--- src/rtl/chip_io_pkg.sv ---
// Shared widths, configuration field positions and FSM states
// for the chip IO return path.
package chip_io_pkg;

    localparam int NORTH_W = 10;
    localparam int EDGE_W = 14;
    localparam int N_MACROS = 4;
    localparam int CFG_W = 4;

    localparam int WEST_SEL = 0;
    localparam int EAST_SEL = 1;
    localparam int NORTH_SEL_LO = 2;
    localparam int NORTH_SEL_HI = 3;

    typedef enum logic {
        QUIET,
        ACTIVE
    } state_t;

    typedef logic [N_MACROS-1:0][NORTH_W-1:0] north_bus_t;
    typedef logic [N_MACROS-1:0][EDGE_W-1:0] edge_bus_t;

endpackage

--- src/rtl/chip_input_distributor_pad_sync.sv ---
// Multi-flop synchroniser for asynchronous pad and
// configuration inputs.
module pad_sync #(
    parameter int W = 1,
    parameter int SYNC_STAGES = 2
) (
    input  logic         clk,
    input  logic         rst,
    input  logic [W-1:0] d,
    output logic [W-1:0] q
);

    logic [SYNC_STAGES-1:0][W-1:0] ff;

    always_ff @(posedge clk or posedge rst) begin
        if (rst) begin
            ff <= '0;
        end else begin
            ff[0] <= d;
            for (int i = 1; i < SYNC_STAGES; i++) begin
                ff[i] <= ff[i-1];
            end
        end
    end

    assign q = ff[SYNC_STAGES-1];

endmodule

--- src/rtl/chip_input_distributor.sv ---
// Routes synchronised pad banks to macro inputs, with a quiet
// window of forced zeros around every configuration change.
module chip_input_distributor
    import chip_io_pkg::*;
#(
    parameter int SYNC_STAGES = 2,
    parameter int QUIET_CYCLES = 8
) (
    input  logic                clk,
    input  logic                rst,
    input  logic [NORTH_W-1:0]  IO_north_i,
    input  logic [EDGE_W-1:0]   IO_west_i,
    input  logic [EDGE_W-1:0]   IO_east_i,
    input  logic [CFG_W-1:0]    configuration,
    output north_bus_t          north_i,
    output edge_bus_t           west_i,
    output edge_bus_t           east_i,
    output logic [CFG_W-1:0]    active_cfg,
    output logic                busy,
    output logic                cfg_applied
);

    localparam logic [7:0] QLOAD = 8'(QUIET_CYCLES);

    logic [NORTH_W-1:0] n_s;
    logic [EDGE_W-1:0]  w_s;
    logic [EDGE_W-1:0]  e_s;
    logic [CFG_W-1:0]   cfg_s;

    pad_sync #(.W(NORTH_W), .SYNC_STAGES(SYNC_STAGES)) u_sync_n (
        .clk(clk), .rst(rst), .d(IO_north_i), .q(n_s)
    );
    pad_sync #(.W(EDGE_W), .SYNC_STAGES(SYNC_STAGES)) u_sync_w (
        .clk(clk), .rst(rst), .d(IO_west_i), .q(w_s)
    );
    pad_sync #(.W(EDGE_W), .SYNC_STAGES(SYNC_STAGES)) u_sync_e (
        .clk(clk), .rst(rst), .d(IO_east_i), .q(e_s)
    );
    pad_sync #(.W(CFG_W), .SYNC_STAGES(SYNC_STAGES)) u_sync_c (
        .clk(clk), .rst(rst), .d(configuration), .q(cfg_s)
    );

    state_t            state, state_nxt;
    logic [7:0]        cnt, cnt_nxt;
    logic [CFG_W-1:0]  cap_cfg, cap_nxt;
    logic [CFG_W-1:0]  act_nxt;
    logic              applied_nxt;
    north_bus_t        n_nxt;
    edge_bus_t         w_nxt;
    edge_bus_t         e_nxt;
    logic [1:0]        n_own;
    logic [1:0]        w_own;
    logic [1:0]        e_own;

    always_ff @(posedge clk or posedge rst) begin
        if (rst) begin
            state       <= QUIET;
            cnt         <= QLOAD;
            cap_cfg     <= '0;
            active_cfg  <= '0;
            cfg_applied <= 1'b0;
            north_i     <= '0;
            west_i      <= '0;
            east_i      <= '0;
        end else begin
            state       <= state_nxt;
            cnt         <= cnt_nxt;
            cap_cfg     <= cap_nxt;
            active_cfg  <= act_nxt;
            cfg_applied <= applied_nxt;
            north_i     <= n_nxt;
            west_i      <= w_nxt;
            east_i      <= e_nxt;
        end
    end

    always_comb begin
        state_nxt   = state;
        cnt_nxt     = cnt;
        cap_nxt     = cap_cfg;
        act_nxt     = active_cfg;
        applied_nxt = 1'b0;
        case (state)
            QUIET: begin
                if (cfg_s != cap_cfg) begin
                    cap_nxt = cfg_s;
                    cnt_nxt = QLOAD;
                end else if (cnt == 8'd0) begin
                    act_nxt     = cap_cfg;
                    applied_nxt = 1'b1;
                    state_nxt   = ACTIVE;
                end else begin
                    cnt_nxt = cnt - 8'd1;
                end
            end
            ACTIVE: begin
                if (cfg_s != active_cfg) begin
                    cap_nxt   = cfg_s;
                    cnt_nxt   = QLOAD;
                    state_nxt = QUIET;
                end
            end
            default: state_nxt = QUIET;
        endcase
    end

    // Routing uses the next-cycle mapping so the output register
    // never shows a mix of old and new owners.
    always_comb begin
        n_own = act_nxt[NORTH_SEL_HI:NORTH_SEL_LO];
        w_own = {act_nxt[WEST_SEL], 1'b0};
        e_own = {act_nxt[EAST_SEL], 1'b1};
        n_nxt = '0;
        w_nxt = '0;
        e_nxt = '0;
        if (state_nxt == ACTIVE) begin
            n_nxt[n_own] = n_s;
            w_nxt[w_own] = w_s;
            e_nxt[e_own] = e_s;
        end
    end

    assign busy = (state == QUIET);

endmodule

--- config.mk ---
export PLATFORM = ihp-sg13g2
export DESIGN_NAME = chip_input_distributor
export DESIGN_NICKNAME = d
export VERILOG_FILES = /design/src/rtl/chip_io_pkg.sv /design/src/rtl/chip_input_distributor_pad_sync.sv /design/src/rtl/chip_input_distributor.sv
export SDC_FILE = /design/constraint.sdc
export NUM_CORES = 1
export LEC_CHECK = 0
export ABC_CLOCK_PERIOD_IN_PS = 3800
export BUFFER_PORTS_ARGS = -buffer_cell sg13g2_buf_4
export CORE_MARGIN = 24
export CORE_UTILIZATION = 50
export DETAILED_ROUTE_END_ITERATION = 12
export PLACE_DENSITY = 0.79
export SETUP_SLACK_MARGIN = 0.02
export SYNTH_ARGS = -nofsm -noshare
export SYNTH_HDL_FRONTEND = slang
export SYNTH_HIERARCHICAL = 1
export SYNTH_SLANG_ARGS = --single-unit
--- constraint.sdc ---
create_clock -name clk -period 3.8 [get_ports clk]
set_input_delay 0.76 -clock clk [delete_from_list [all_inputs] [get_ports clk]]
set_output_delay 0.76 -clock clk [all_outputs]
set_load 0.1 [all_outputs]
Yosys cells after proc, flatten, opt, wreduce, memory -nomap -nowiden
Cells that the tools add are included.
W data, S select, Z words.
{"block": "word_totals", "ramBits": 0, "inputBits": 44, "word_cells": 71, "rom_bits": 0, "latch_bits": 0, "n_memories": 0, "output_inout_bits": 158, "regBits": 254}
{"block": "op_classes", "shift": 0, "n_addsub": 1, "order_cmp": 6, "n_mul": 0, "bitwise_logic": 4, "n_div": 0, "reduce_logical": 6, "muxes": 24, "eq_ne": 5}
{"cell": "$mux W56", "n": 2}
{"cell": "$and A56 B42 Y56", "n": 1}
{"cell": "$and A56 B56 Y56", "n": 1}
{"cell": "$and A40 B40 Y40", "n": 1}
{"cell": "$mux W40", "n": 1}
{"cell": "$demux W14 S1", "n": 2}
{"cell": "$mux W14", "n": 2}
{"cell": "$mux W8", "n": 3}
{"cell": "$demux W10 S2", "n": 1}
{"cell": "$mux W4", "n": 5}
{"cell": "$pmux W8 S2", "n": 1}
{"cell": "$mux W10", "n": 1}
{"cell": "$lt A2 B3 Y1 const B", "n": 3}
{"cell": "$logic_not A8 Y1", "n": 1}
{"cell": "$ne A4 B4 Y1", "n": 2}
{"cell": "$pmux W4 S2", "n": 1}
{"cell": "$sub A8 B1 Y8 const B", "n": 1}
{"cell": "$ge A2 B1 Y1 const B", "n": 3}
{"cell": "$mux W1", "n": 4}
{"cell": "$ne A2 B1 Y1 const B", "n": 2}
{"cell": "$reduce_and A2 Y1", "n": 2}
{"cell": "$logic_and A1 B1 Y1", "n": 3}
{"cell": "$ne A3 B3 Y1 const B", "n": 1}
{"cell": "$pmux W1 S2", "n": 1}
{"cell": "$not A1 Y1", "n": 1}

Logic depth before layout (Yosys ltp)
Gate-level depths: netlist (run 1).
{"block": "logic_depth", "ltp_word": 10, "mapped_depth": 7, "mapped_depth_nobuf": 4}

By module
The synthesis (run 1) kept the hierarchy.
{"module": "chip_input_distributor", "area_each_um2": 8585.7, "seq_area_each_um2": 5584.7, "n_inst": 1, "cells_each": 427}
{"module": "pad_sync at u_sync_e ...", "area_each_um2": 1480.6, "seq_area_each_um2": 1371.7, "n_inst": 2, "cells_each": 43}
{"module": "pad_sync at u_sync_n", "area_each_um2": 1059.6, "seq_area_each_um2": 979.8, "n_inst": 1, "cells_each": 31}
{"module": "pad_sync at u_sync_c", "area_each_um2": 428.2, "seq_area_each_um2": 391.9, "n_inst": 1, "cells_each": 13}

Worst setup path before layout (run 1)
No wires, ideal clock.
{"block": "synth_path", "path_type": "register -> register", "start": "reg active_cfg[3]", "end": "reg east_i[45] (netlist name)", "period_less_slack_ns": 1.502, "setup_ns": 0.126, "stages_incl_launch_ff": 6, "setup_slack_ns": 2.298, "t_arrival_ns": 1.377, "path_buffers": 1, "t_required_ns": 3.674, "cell_sequence": "dfrbpq_1 > xor2_1 > nor3_2 > nand3_1 > buf_1 > a21oi_2"}
{"item": "from (decl)", "line_no": "chip_input_distributor.sv:18", "source": "output logic [CFG_W-1:0] active_cfg,"}
{"item": "from (signal assigned)", "line_no": "chip_input_distributor.sv:69", "source": "active_cfg <= act_nxt;"}
{"item": "to (signal assigned)", "line_no": "chip_input_distributor.sv:73", "source": "east_i <= e_nxt;"}
{"item": "to (decl)", "line_no": "chip_input_distributor.sv:17", "source": "output edge_bus_t east_i,"}

==> qor.csv, run 1 <==
metric,value,unit
run_status,finished with violations,
failed_checks,fanout limit,
capturing_point_of_the_worst_reg2reg_path,east_i[46],
floorplan.die.width,209,um
irDropWorstVdd,2.61,mV
layout.cells.most_common_list,"sg13g2_dfrbpq_1, sg13g2_buf_4, sg13g2_a21oi_1",
grt_pass1_wl,36200,um
routed_wl,24000,um
maximum_number_of_pins_on_one_net_before_global_route_repair,17,
worstPathBufferInverterCount,6,
synthCells,557,
cts.htree.levels,5,
cp_cell_sequence,"buf_4, inv_1, buf_1, buf_1, buf_1, buf_1",
utilization,0.645,
totalPowerFinal,4970,uW
largest_stage_delay_on_the_critical_path,0.25,ns
worst-r2r-setup-slack,2.03,ns
synth_seq_cells,198,
floorplan.die.height,209,um
via_count_of_the_first_global_routing_pass,4573,
die_area,43900,um2
max_fanout_violation_count,1,
crit_arrival,1.95,ns
ctsRootBufferMaster,sg13g2_buf_8,
fraction_of_final_layout_cells_with_drive_strength_greater_than_1,0.326,
clock_sink_count,198,
yosys_warnings,7,
final-setup-viol-count,0,
design_area,16500,um2
dpl-instance-area,15000,um2
cts_setup_buffers,0,
worst_skew_pair.late_latency,0.37,ns
hold-path-endpoint,u_sync_w/q[5],
finalClockSkew,0.00594,ns
finalWeightedCongestion,0.582,
slowest_stage,sg13g2_buf_1,
final_hold_vio_count,0,
synth_largest_area_cell,sg13g2_dfrbpq_1,
cts_tree,done,
detailedRoute.firstIterationViolations,313,
worst_path_max_fanout,8,
hold_start,u_sync_w/ff[5],
critPathCaptureType,async pin,
antenna_found_initial,0,
timing_worst_slew_pin_value,0.581,ns
total_leakage_power,0.723,uW
area_growth_syn_to_layout,26.8,%
drc,0,
routed_wire_length_per_instance,32.3,um
power_density_over_the_cells,301,nW/um2
setup_tns,0,ns
worst_path_most_repeated_cell,sg13g2_buf_1,
maxClockFrequency,0.565,GHz
synth_area_leaders,"sg13g2_dfrbpq_1, sg13g2_buf_1, sg13g2_a21oi_2",
cp.required,3.98,ns
io_pins,202,
avgViaCountPerCell,5.84,
dr.pass1.iters,4,
grt.overflow.total,0,
timing.max_slew.rel_slack,0.768,
avg_synthesized_cell_area,23.4,um2
post_cts_resize_count,0,
hold_path_depth,0,
num_antenna_cells,0,
r2r.worst_path.cells,5,
worst_path_dominant_cell_family,buffers and inverters,
finalWorstPathRequiredPeriod,1.77,ns
number_of_tap_cells_inserted,0,
clock_tree.buffer_depth,3,
max_cap_violations,0,
cts.clk_slew.worst_paths,0.03,ns
worst_hold_slack,0.189,ns
mostFrequentLayoutCell,sg13g2_dfrbpq_1,
layout.nets,783,
effective_utilization_at_floorplan,0.509,
final.fill_count,1110,
synth_ff_type,sg13g2_dfrbpq_1,
seq_area_frac_synth,0.744,
number_of_buffers_inserted_for_hold_repair_after_clock_tree_synthesis,0,
io_buffer_count,145,
worst_min_delay_path_class,reg2reg,
report.final.slew_viol_count,0,
route.vias.total,4337,
total_half_perimeter_wirelength_after_legalization_and_detailed_placement,18700,um
finalCritPeriodShare,0.466,
floorplan.rows,42,
cts_made_buffers,49,
core,25600,um2
netlist_area,13000,um2
critical_path_class,in2async,
grt_use_total,0.0728,
synth.lib_cells_used.distinct,29,
reg2reg_from,cnt[4],
detail-route-antenna-nets,0,
worstSetupStartpointType,input pin,
synth_largest_type_area_fraction,0.744,
rsz0062_at_grt,false,
[cells in the mapped netlist, types with 2 or more instances]
cell type,number
sg13g2_dfrbpq_1,198
sg13g2_nand3b_1,6
sg13g2_buf_4,4
sg13g2_or3_1,2
sg13g2_or2_1,2
sg13g2_buf_1,117
sg13g2_nor2b_1,3
sg13g2_nand3_1,17
sg13g2_nor3_2,3
sg13g2_nand2_1,4
sg13g2_nor4_1,2
sg13g2_xor2_1,8
sg13g2_a21oi_1,58
sg13g2_inv_1,47
sg13g2_a21oi_2,40
sg13g2_mux2_1,8
sg13g2_buf_2,2
sg13g2_nor2_1,3
sg13g2_inv_2,4
sg13g2_nand4_1,20
[routing by layer]
| metal | vias to the layer above | wire, um | global-route usage | part of all wire |
|---|---|---|---|---|
| Metal3 | 94 | 9940 | 0.107 | 0.41 |
| Metal5 | - | 0 | 0 | 0 |
| Metal2 | 2035 | 13600 | 0.192 | 0.57 |
| Metal4 | 0 | 434 | 0.000987 | 0.018 |
| Metal1 | 2208 | - | - | - |
[sequential cells by signal (all words and copies together), names as in the netlist, 8 cells and up]
register / flops
u_sync_n/q: 10
u_sync_w/q: 14
cnt: 8
west_i: 28
u_sync_n/ff: 10
north_i: 40
u_sync_e/q: 14
east_i: 28
u_sync_w/ff: 14
u_sync_e/ff: 14
[logic make-up after synthesis]
family,after synthesis,synth area share
XOR/XNOR,8,0.00891
AO/OA/AOI/OAI,101,0.0874
flip-flops,198,0.744
multiplexers,8,0.0111
AND/OR/NAND/NOR,66,0.0532
buffers and inverters,175,0.0947
other,1,0.000557
[worst register-to-register path, stage by stage, from the launching register on]
cell,delay (ns)
sg13g2_dfrbpq_1,0.22
sg13g2_nor4_2,0.26
sg13g2_and3_1,0.26
sg13g2_nand4_1,0.48
sg13g2_buf_1,0.32
sg13g2_a21oi_2,0.11
[how the worst max path moves through the flow]
stage               startpoint       endpoint  depth (start not counted)
floorplan                  rst  active_cfg[0]                          1
global placement           rst    north_i[13]                          6
detailed placement         rst    north_i[17]                          6
CTS                     cnt[4]     west_i[40]                          5
global route            cnt[4]     west_i[40]                          5
finish                     rst    north_i[17]                          6
[through the flow]
stage                     std cells  setup WS [ns]
after floorplan                 612          0.877
after global placement          688           1.74
after detailed placement        688           1.67
after CTS                       743           2.02
after global routing            743           1.86
final                           743           2.03
[cell type report]
| cell class | instances | area [um2] | area share |
|---|---|---|---|
| Sequential cell | 198 | 9700 | 0.587 |
| Timing Repair Buffer | 200 | 2500 | 0.152 |
| Multi-Input combinational cell | 183 | 2090 | 0.127 |
| Clock buffer | 49 | 1500 | 0.0910 |
| Tie cell | 56 | 406 | 0.0246 |
| Inverter | 51 | 285 | 0.0172 |
| Clock inverter | 6 | 32.7 | 0.00198 |
[where the power goes]
part / switching (uW) / internal, uW / total [uW]
clock network: 602 / 1250 / 1850
registers: 17.1 / 2850 / 2860
logic: 201 / 50.4 / 252
total: 820 / 4150 / 4970
(Power assumes the default switching activity.)
==> run 2: changes to the inputs <==
ABC_AREA = 1   (was default)
ABC_CLOCK_PERIOD_IN_PS = 1630   (was 3800)
clock period = 1.63 ns   (was 3.8 ns; I/O delays follow)
==> run 2 against run 1 <==
The run still ends with fanout limit unresolved. Largest power group unchanged. Total power increased by 140%. Clock skew rose by 0.0048 ns. Setup slack got worse by 1.9 ns. Die area down 1.5%. Sequential share of layout area up 0.78 points. Global-route usage down 0.26 points. Area after synthesis shrank 2.0%. First-iteration DRC count fell by 47%. Routed wire length down 5.8%. Cell count increased by 2.0%. Via count down 7.1%. Critical path type is now reg2reg. Worst hold slack got worse by 0.15 ns.
==> qor.csv, run 2 <==
metric,value,unit
number_of_tap_cells_inserted,0,
grt_use_total,0.0702,
synth_seq_cells,198,
worst_path_most_repeated_cell,sg13g2_buf_2,
worst_skew_pair.late_latency,0.37,ns
io_buffer_count,145,
power_density_over_the_cells,737,nW/um2
mostFrequentLayoutCell,sg13g2_dfrbpq_1,
cts.clk_slew.worst_paths,0.03,ns
run_status,finished with violations,
finalWeightedCongestion,0.572,
yosys-top-cells-count,"sg13g2_dfrbpq_1, sg13g2_buf_1, sg13g2_nand2_1, sg13g2_nor2b_1, sg13g2_nor2_1",
avg_synthesized_cell_area,23.1,um2
synth_largest_type_area_fraction,0.759,
seq_area_frac_synth,0.759,
final-setup-viol-count,0,
synth_ff_type,sg13g2_dfrbpq_1,
synthCells,554,
slowest_stage,sg13g2_dfrbpq_1,
num_antenna_cells,0,
worst_hold_slack,0.0434,ns
layout.nets,798,
antenna_found_initial,0,
grt.overflow.total,0,
area_growth_syn_to_layout,27.6,%
failed_checks,fanout limit,
timing_worst_slew_pin_value,0.232,ns
crit_arrival,1.73,ns
total_half_perimeter_wirelength_after_legalization_and_detailed_placement,17500,um
routed_wl,22600,um
synth_area_leaders,"sg13g2_dfrbpq_1, sg13g2_buf_1, sg13g2_nand2_1",
detailedRoute.firstIterationViolations,166,
routed_wire_length_per_instance,29.8,um
detail-route-antenna-nets,0,
grt_pass1_wl,33200,um
floorplan.die.width,208,um
finalCritPeriodShare,0.912,
cts.htree.levels,5,
total_leakage_power,0.680,uW
cp_cell_sequence,"xnor2_1, nand3_1, nor3_2, nand2_2, o21ai_1, buf_2, inv_8, buf_2, nor2_2",
max_fanout_violation_count,1,
dr.pass1.iters,4,
irDropWorstVdd,6.68,mV
max_cap_violations,0,
die_area,43200,um2
avgViaCountPerCell,5.32,
maximum_number_of_pins_on_one_net_before_global_route_repair,17,
cp.required,1.87,ns
route.vias.total,4030,
floorplan.rows,41,
final.fill_count,1052,
biggest_registers_after_layout,"north_i: 40 flops, east_i: 28 flops, west_i: 28 flops",
critPathCaptureType,flip-flop,
largest_register_ff_count,40,
report.final.slew_viol_count,0,
netlist_area,12800,um2
core,24800,um2
finalWorstPathRequiredPeriod,1.49,ns
totalPowerFinal,12000,uW
finalClockSkew,0.0107,ns
effective_utilization_at_floorplan,0.516,
final_hold_vio_count,0,
final_cells,758,
number_of_buffers_inserted_for_hold_repair_after_clock_tree_synthesis,0,
timing.max_slew.rel_slack,0.907,
clock_sink_count,198,
cts_made_buffers,49,
layout.cells.most_common_list,"sg13g2_dfrbpq_1, sg13g2_buf_4, sg13g2_nand2_1",
post-place-cells,699,
ctsRootBufferMaster,sg13g2_buf_8,
worst_path_max_fanout,8,
synth.lib_cells_used.distinct,25,
floorplan.die.height,208,um
clock_tree.buffer_depth,3,
fraction_of_final_layout_cells_with_drive_strength_greater_than_1,0.328,
drc,0,
critical_path_class,reg2reg,
synthMostInstantiatedCell,sg13g2_dfrbpq_1,
cts_tree,done,
register_containing_the_most_flip_flops_in_the_final_layout,north_i,
worstSetupStartpointType,flip-flop,
synth_largest_area_cell,sg13g2_dfrbpq_1,
via_count_of_the_first_global_routing_pass,4321,
io_pins,202,
maxClockFrequency,0.672,GHz
setup_tns,0,ns
largest_stage_delay_on_the_critical_path,0.23,ns
yosys_warnings,7,
worst_min_delay_path_class,in2reg,
rsz0062_at_grt,false,
==> run 2: final timing paths <==
| kind | start | to | slack (ns) | cells past startpoint |
|---|---|---|---|---|
| setup / recovery | cap_cfg[3] | west_i[5] | 0.14 | 9 |
| hold / removal | IO_east_i[5] | u_sync_e/ff[5] | 0.04 | 1 |
| setup reg to reg | cap_cfg[3] | west_i[5] | 0.14 | 9 |
| hold reg to reg | u_sync_n/ff[1] | u_sync_n/q[1] | 0.19 | 0 |
| max in group asynchronous | rst | east_i[24] | 0.89 | 4 |
| min in group asynchronous | rst | u_sync_n/q[1] | 0.24 | 2 |
==> run 2: logic make-up after synthesis <==
group | share of synthesized area
AOI/OAI and AO/OA | 0.0185
xor gates and xnor gates | 0.00454
buffers and inverters | 0.0909
DFF | 0.759
other | 0.000568
and+or+nand+nor | 0.127
==> run 2: critical path, delay by kind of cell, from the launching register on <==
family / cells / cell delay, ns
AND/OR/NAND/NOR: 4 / 0.50
buffers and inverters: 3 / 0.37
flip-flops: 1 / 0.23
AO/OA/AOI/OAI: 1 / 0.13
XOR/XNOR: 1 / 0.12
==> run 2: per-stage QoR <==
stage | util | worst slack (ns) | instance area (um2)
6_report | 0.658 | 0.143 | 16300
4_1_cts | 0.656 | 0.0892 | 16300
2_1_floorplan | - | 0.0971 | 13200
5_1_grt | 0.658 | 0.0163 | 16300
3_3_place_gp | 0.594 | 0.175 | 14700
3_5_place_dp | 0.594 | 0.130 | 14700
==> run 2: power by group <==
group,internal (uW),switching [uW]
clock,2920,1410
sequential,6680,52.9
combinational,214,736
total,9820,2200
==> run 2: layout make-up <==
| class | count | area [um2] | share of cell area |
|---|---|---|---|
| tie cells | 56 | 406 | 0.0249 |
| inverters | 26 | 176 | 0.0108 |
| clock inverters | 6 | 32.7 | 0.00200 |
| flip-flops and latches | 198 | 9700 | 0.595 |
| repair buffers | 203 | 2560 | 0.157 |
| multi-input cells | 220 | 1930 | 0.118 |
| clock buffers | 49 | 1500 | 0.0922 |
==> run 2: repair_timing <==
action,in CTS,in global routing
resized for setup,0,7
setup endpoints to repair,0,70
setup buffers,0,4
==> run 2: metal layers <==
layer,global-route usage,routed length (um),vias up
Metal2,0.185,12800,1832
Metal5,0,0,-
Metal1,-,-,2137
Metal4,0.00103,365,0
Metal3,0.104,9480,61
==> run 3: changes to the inputs <==
CORE_UTILIZATION = 53   (was 50)
CTS_BUF_LIST = sg13g2_buf_4   (was default)
PLACE_DENSITY = 0.83   (was 0.79)
==> run 3 against run 2 <==
The flow still finishes with violations (fanout limit). Sequential share of layout area rose by 0.34 points. Critical path type unchanged. Combinational power rose by 7%. Core utilization rose by 3.4 points. Non-clock buffer count rose by 37. Critical endpoint is now east_i[49].
==> qor.csv, run 3 (synthesized netlist as in run 2, its figures left out) <==
metric,value,unit
final.fill_count,935,
layout.cells.most_common_list,"sg13g2_dfrbpq_1, sg13g2_buf_4, sg13g2_nand2_1",
worst_skew_pair.late_latency,0.40,ns
layout.nets,835,
power.share.combinational,0.103,
biggest_registers_after_layout,"north_i: 40 flops, east_i: 28 flops, west_i: 28 flops",
report.final.slew_viol_count,0,
net-switching-power,1870,uW
finalWeightedCongestion,0.595,
share_clk_of_total_power,0.220,
timing_worst_slew_pin_value,0.249,ns
largest_register_ff_count,40,
irDropWorstVdd,8.05,mV
effective_utilization_at_floorplan,0.545,
netSwitchingFraction,0.189,
ctsRootBufferMaster,sg13g2_buf_4,
number_of_tap_cells_inserted,0,
max_cap_violations,0,
routed_wire_length_per_instance,29.2,um
total_half_perimeter_wirelength_after_legalization_and_detailed_placement,17400,um
cts_made_buffers,49,
dr.pass1.iters,4,
floorplan.die.height,203,um
io_buffer_count,145,
register_containing_the_most_flip_flops_in_the_final_layout,north_i,
avgViaCountPerCell,5.26,
cp_cell_sequence,"nor2_2, nand4_1, nor3_2, nand2_2, o21ai_1, buf_2, buf_1, nor2_1",
routed_wl,23200,um
fraction_of_final_layout_cells_with_drive_strength_greater_than_1,0.328,
worstSetupStartpointType,flip-flop,
core,23400,um2
cts.htree.levels,5,
floorplan.rows,40,
largest_stage_delay_on_the_critical_path,0.23,ns
grt_use_total,0.0735,
num_antenna_cells,0,
cts.clk_slew.worst_paths,0.05,ns
worst_path_dominant_cell_family,simple AND/OR/NAND/NOR gates,
crit_arrival,1.81,ns
via_count_of_the_first_global_routing_pass,4425,
io_pins,202,
power_density_over_the_cells,611,nW/um2
critPathCaptureType,flip-flop,
grt.overflow.total,0,
cts_tree,done,
cell_internal_pwr,8030,uW
clock_tree.buffer_depth,3,
worstPathBufferInverterCount,2,
timing.max_slew.rel_slack,0.901,
maximum_number_of_pins_on_one_net_before_global_route_repair,17,
antenna_found_initial,0,
total_leakage_power,0.598,uW
detailedRoute.firstIterationViolations,213,
finalClockSkew,0.00914,ns
detailroute.wirelength.metal4,507,um
utilization,0.692,
worst_path_max_fanout,8,
detail-route-antenna-nets,0,
grt_pass1_wl,33900,um
max_fanout_violation_count,1,
floorplan.die.width,203,um
final_hold_vio_count,0,
critical_path_class,reg2reg,
die_area,41300,um2
maxClockFrequency,0.652,GHz
slowest_stage,sg13g2_nand4_1,
power_frac_seq,0.677,
finalCritPeriodShare,0.941,
route.vias.total,4178,
failed_checks,fanout limit,
totalPowerFinal,9910,uW
clock_sink_count,198,
final-setup-viol-count,0,
run_status,finished with violations,
drc,0,
area_growth_syn_to_layout,26.9,%
multi_input_gate_area,1950,um2
wirelength_metal2,13400,um
ff_latch_area,9700,um2
worst_min_delay_path_class,reg2reg,
metal3_length,9340,um
finalWorstPathRequiredPeriod,1.53,ns
cp.required,1.90,ns
## run 3: cell types whose count changed in the layout (fill, tap and decap cells not counted), moves of 2 or more
cell	change
sg13g2_buf_16	-16
sg13g2_nor2b_2	+5
sg13g2_nor2b_1	-5
sg13g2_buf_2	+2
sg13g2_buf_1	-9
sg13g2_buf_4	+50
sg13g2_buf_8	-32
sg13g2_dlygate4sd3_1	+42
## run 3: timing repair
| action | in CTS | in global routing |
|---|---|---|
| endpoints found under the hold margin | 34 | 8 |
| endpoints found under the setup margin | 0 | 66 |
| hold buffers | 34 | 8 |
| setup buffers | 0 | 1 |
| resized for setup | 0 | 21 |
## run 3: worst reg2reg max path, delay by kind of cell (launching register included)
kind            cells  stage delay [ns]
compound gates      1             0.11
simple gates        5             0.71
flops               1             0.22
buf+inv             2             0.38
## run 3: power groups by stage
| stage | clock network [uW] | registers [uW] | logic (uW) |
|---|---|---|---|
| 3_5_place_dp | 0 | 6790 | 913 |
| 2_1_floorplan | 0 | 6890 | 722 |
| 4_1_cts | 2210 | 6710 | 969 |
| 5_1_grt | 2440 | 6710 | 1070 |
| 3_3_place_gp | 0 | 6790 | 893 |
| 6_report | 2180 | 6710 | 1020 |
## run 3: cell type report
| cell class | count | area share |
|---|---|---|
| Inverter | 26 | 0.0109 |
| Clock inverter | 6 | 0.00201 |
| Clock buffer | 49 | 0.0439 |
| Tie cell | 56 | 0.0251 |
| Sequential cell | 198 | 0.598 |
| Timing Repair Buffer | 240 | 0.200 |
| Multi-Input combinational cell | 220 | 0.120 |
## run 3: path summary, 6_finish.rpt
path,start,to,slack [ns],depth (start not counted)
max,cnt[1],east_i[49],0.1,8
min,u_sync_n/ff[2],u_sync_n/q[2],0.19,0
max reg2reg,cnt[1],east_i[49],0.1,8
min reg2reg,u_sync_n/ff[2],u_sync_n/q[2],0.19,0
max in group asynchronous,rst,east_i[55],0.86,4
min in group asynchronous,rst,u_sync_w/ff[6],0.21,2
## run 3: layer usage
layer / track usage / share of wire / up-vias
Metal1: - / - / 2198
Metal2: 0.195 / 0.58 / 1903
Metal3: 0.107 / 0.40 / 77
Metal4: 0.00180 / 0.022 / 0
Metal5: 0 / 0 / -
## run 3: stage by stage
stage / hold WS (ns) / worst slack, ns / area, um2 / TNS, ns / cells
2_1_floorplan: 0.184 / 0.0971 / 13200 / 0 / 609
3_3_place_gp: 0.184 / 0.177 / 14700 / 0 / 697
3_5_place_dp: 0.184 / 0.0591 / 14700 / 0 / 697
4_1_cts: 0.00108 / 0.0452 / 16000 / 0 / 786
5_1_grt: 0.190 / -0.00682 / 16200 / -0.00935 / 795
6_report: 0.192 / 0.0956 / 16200 / 0 / 795
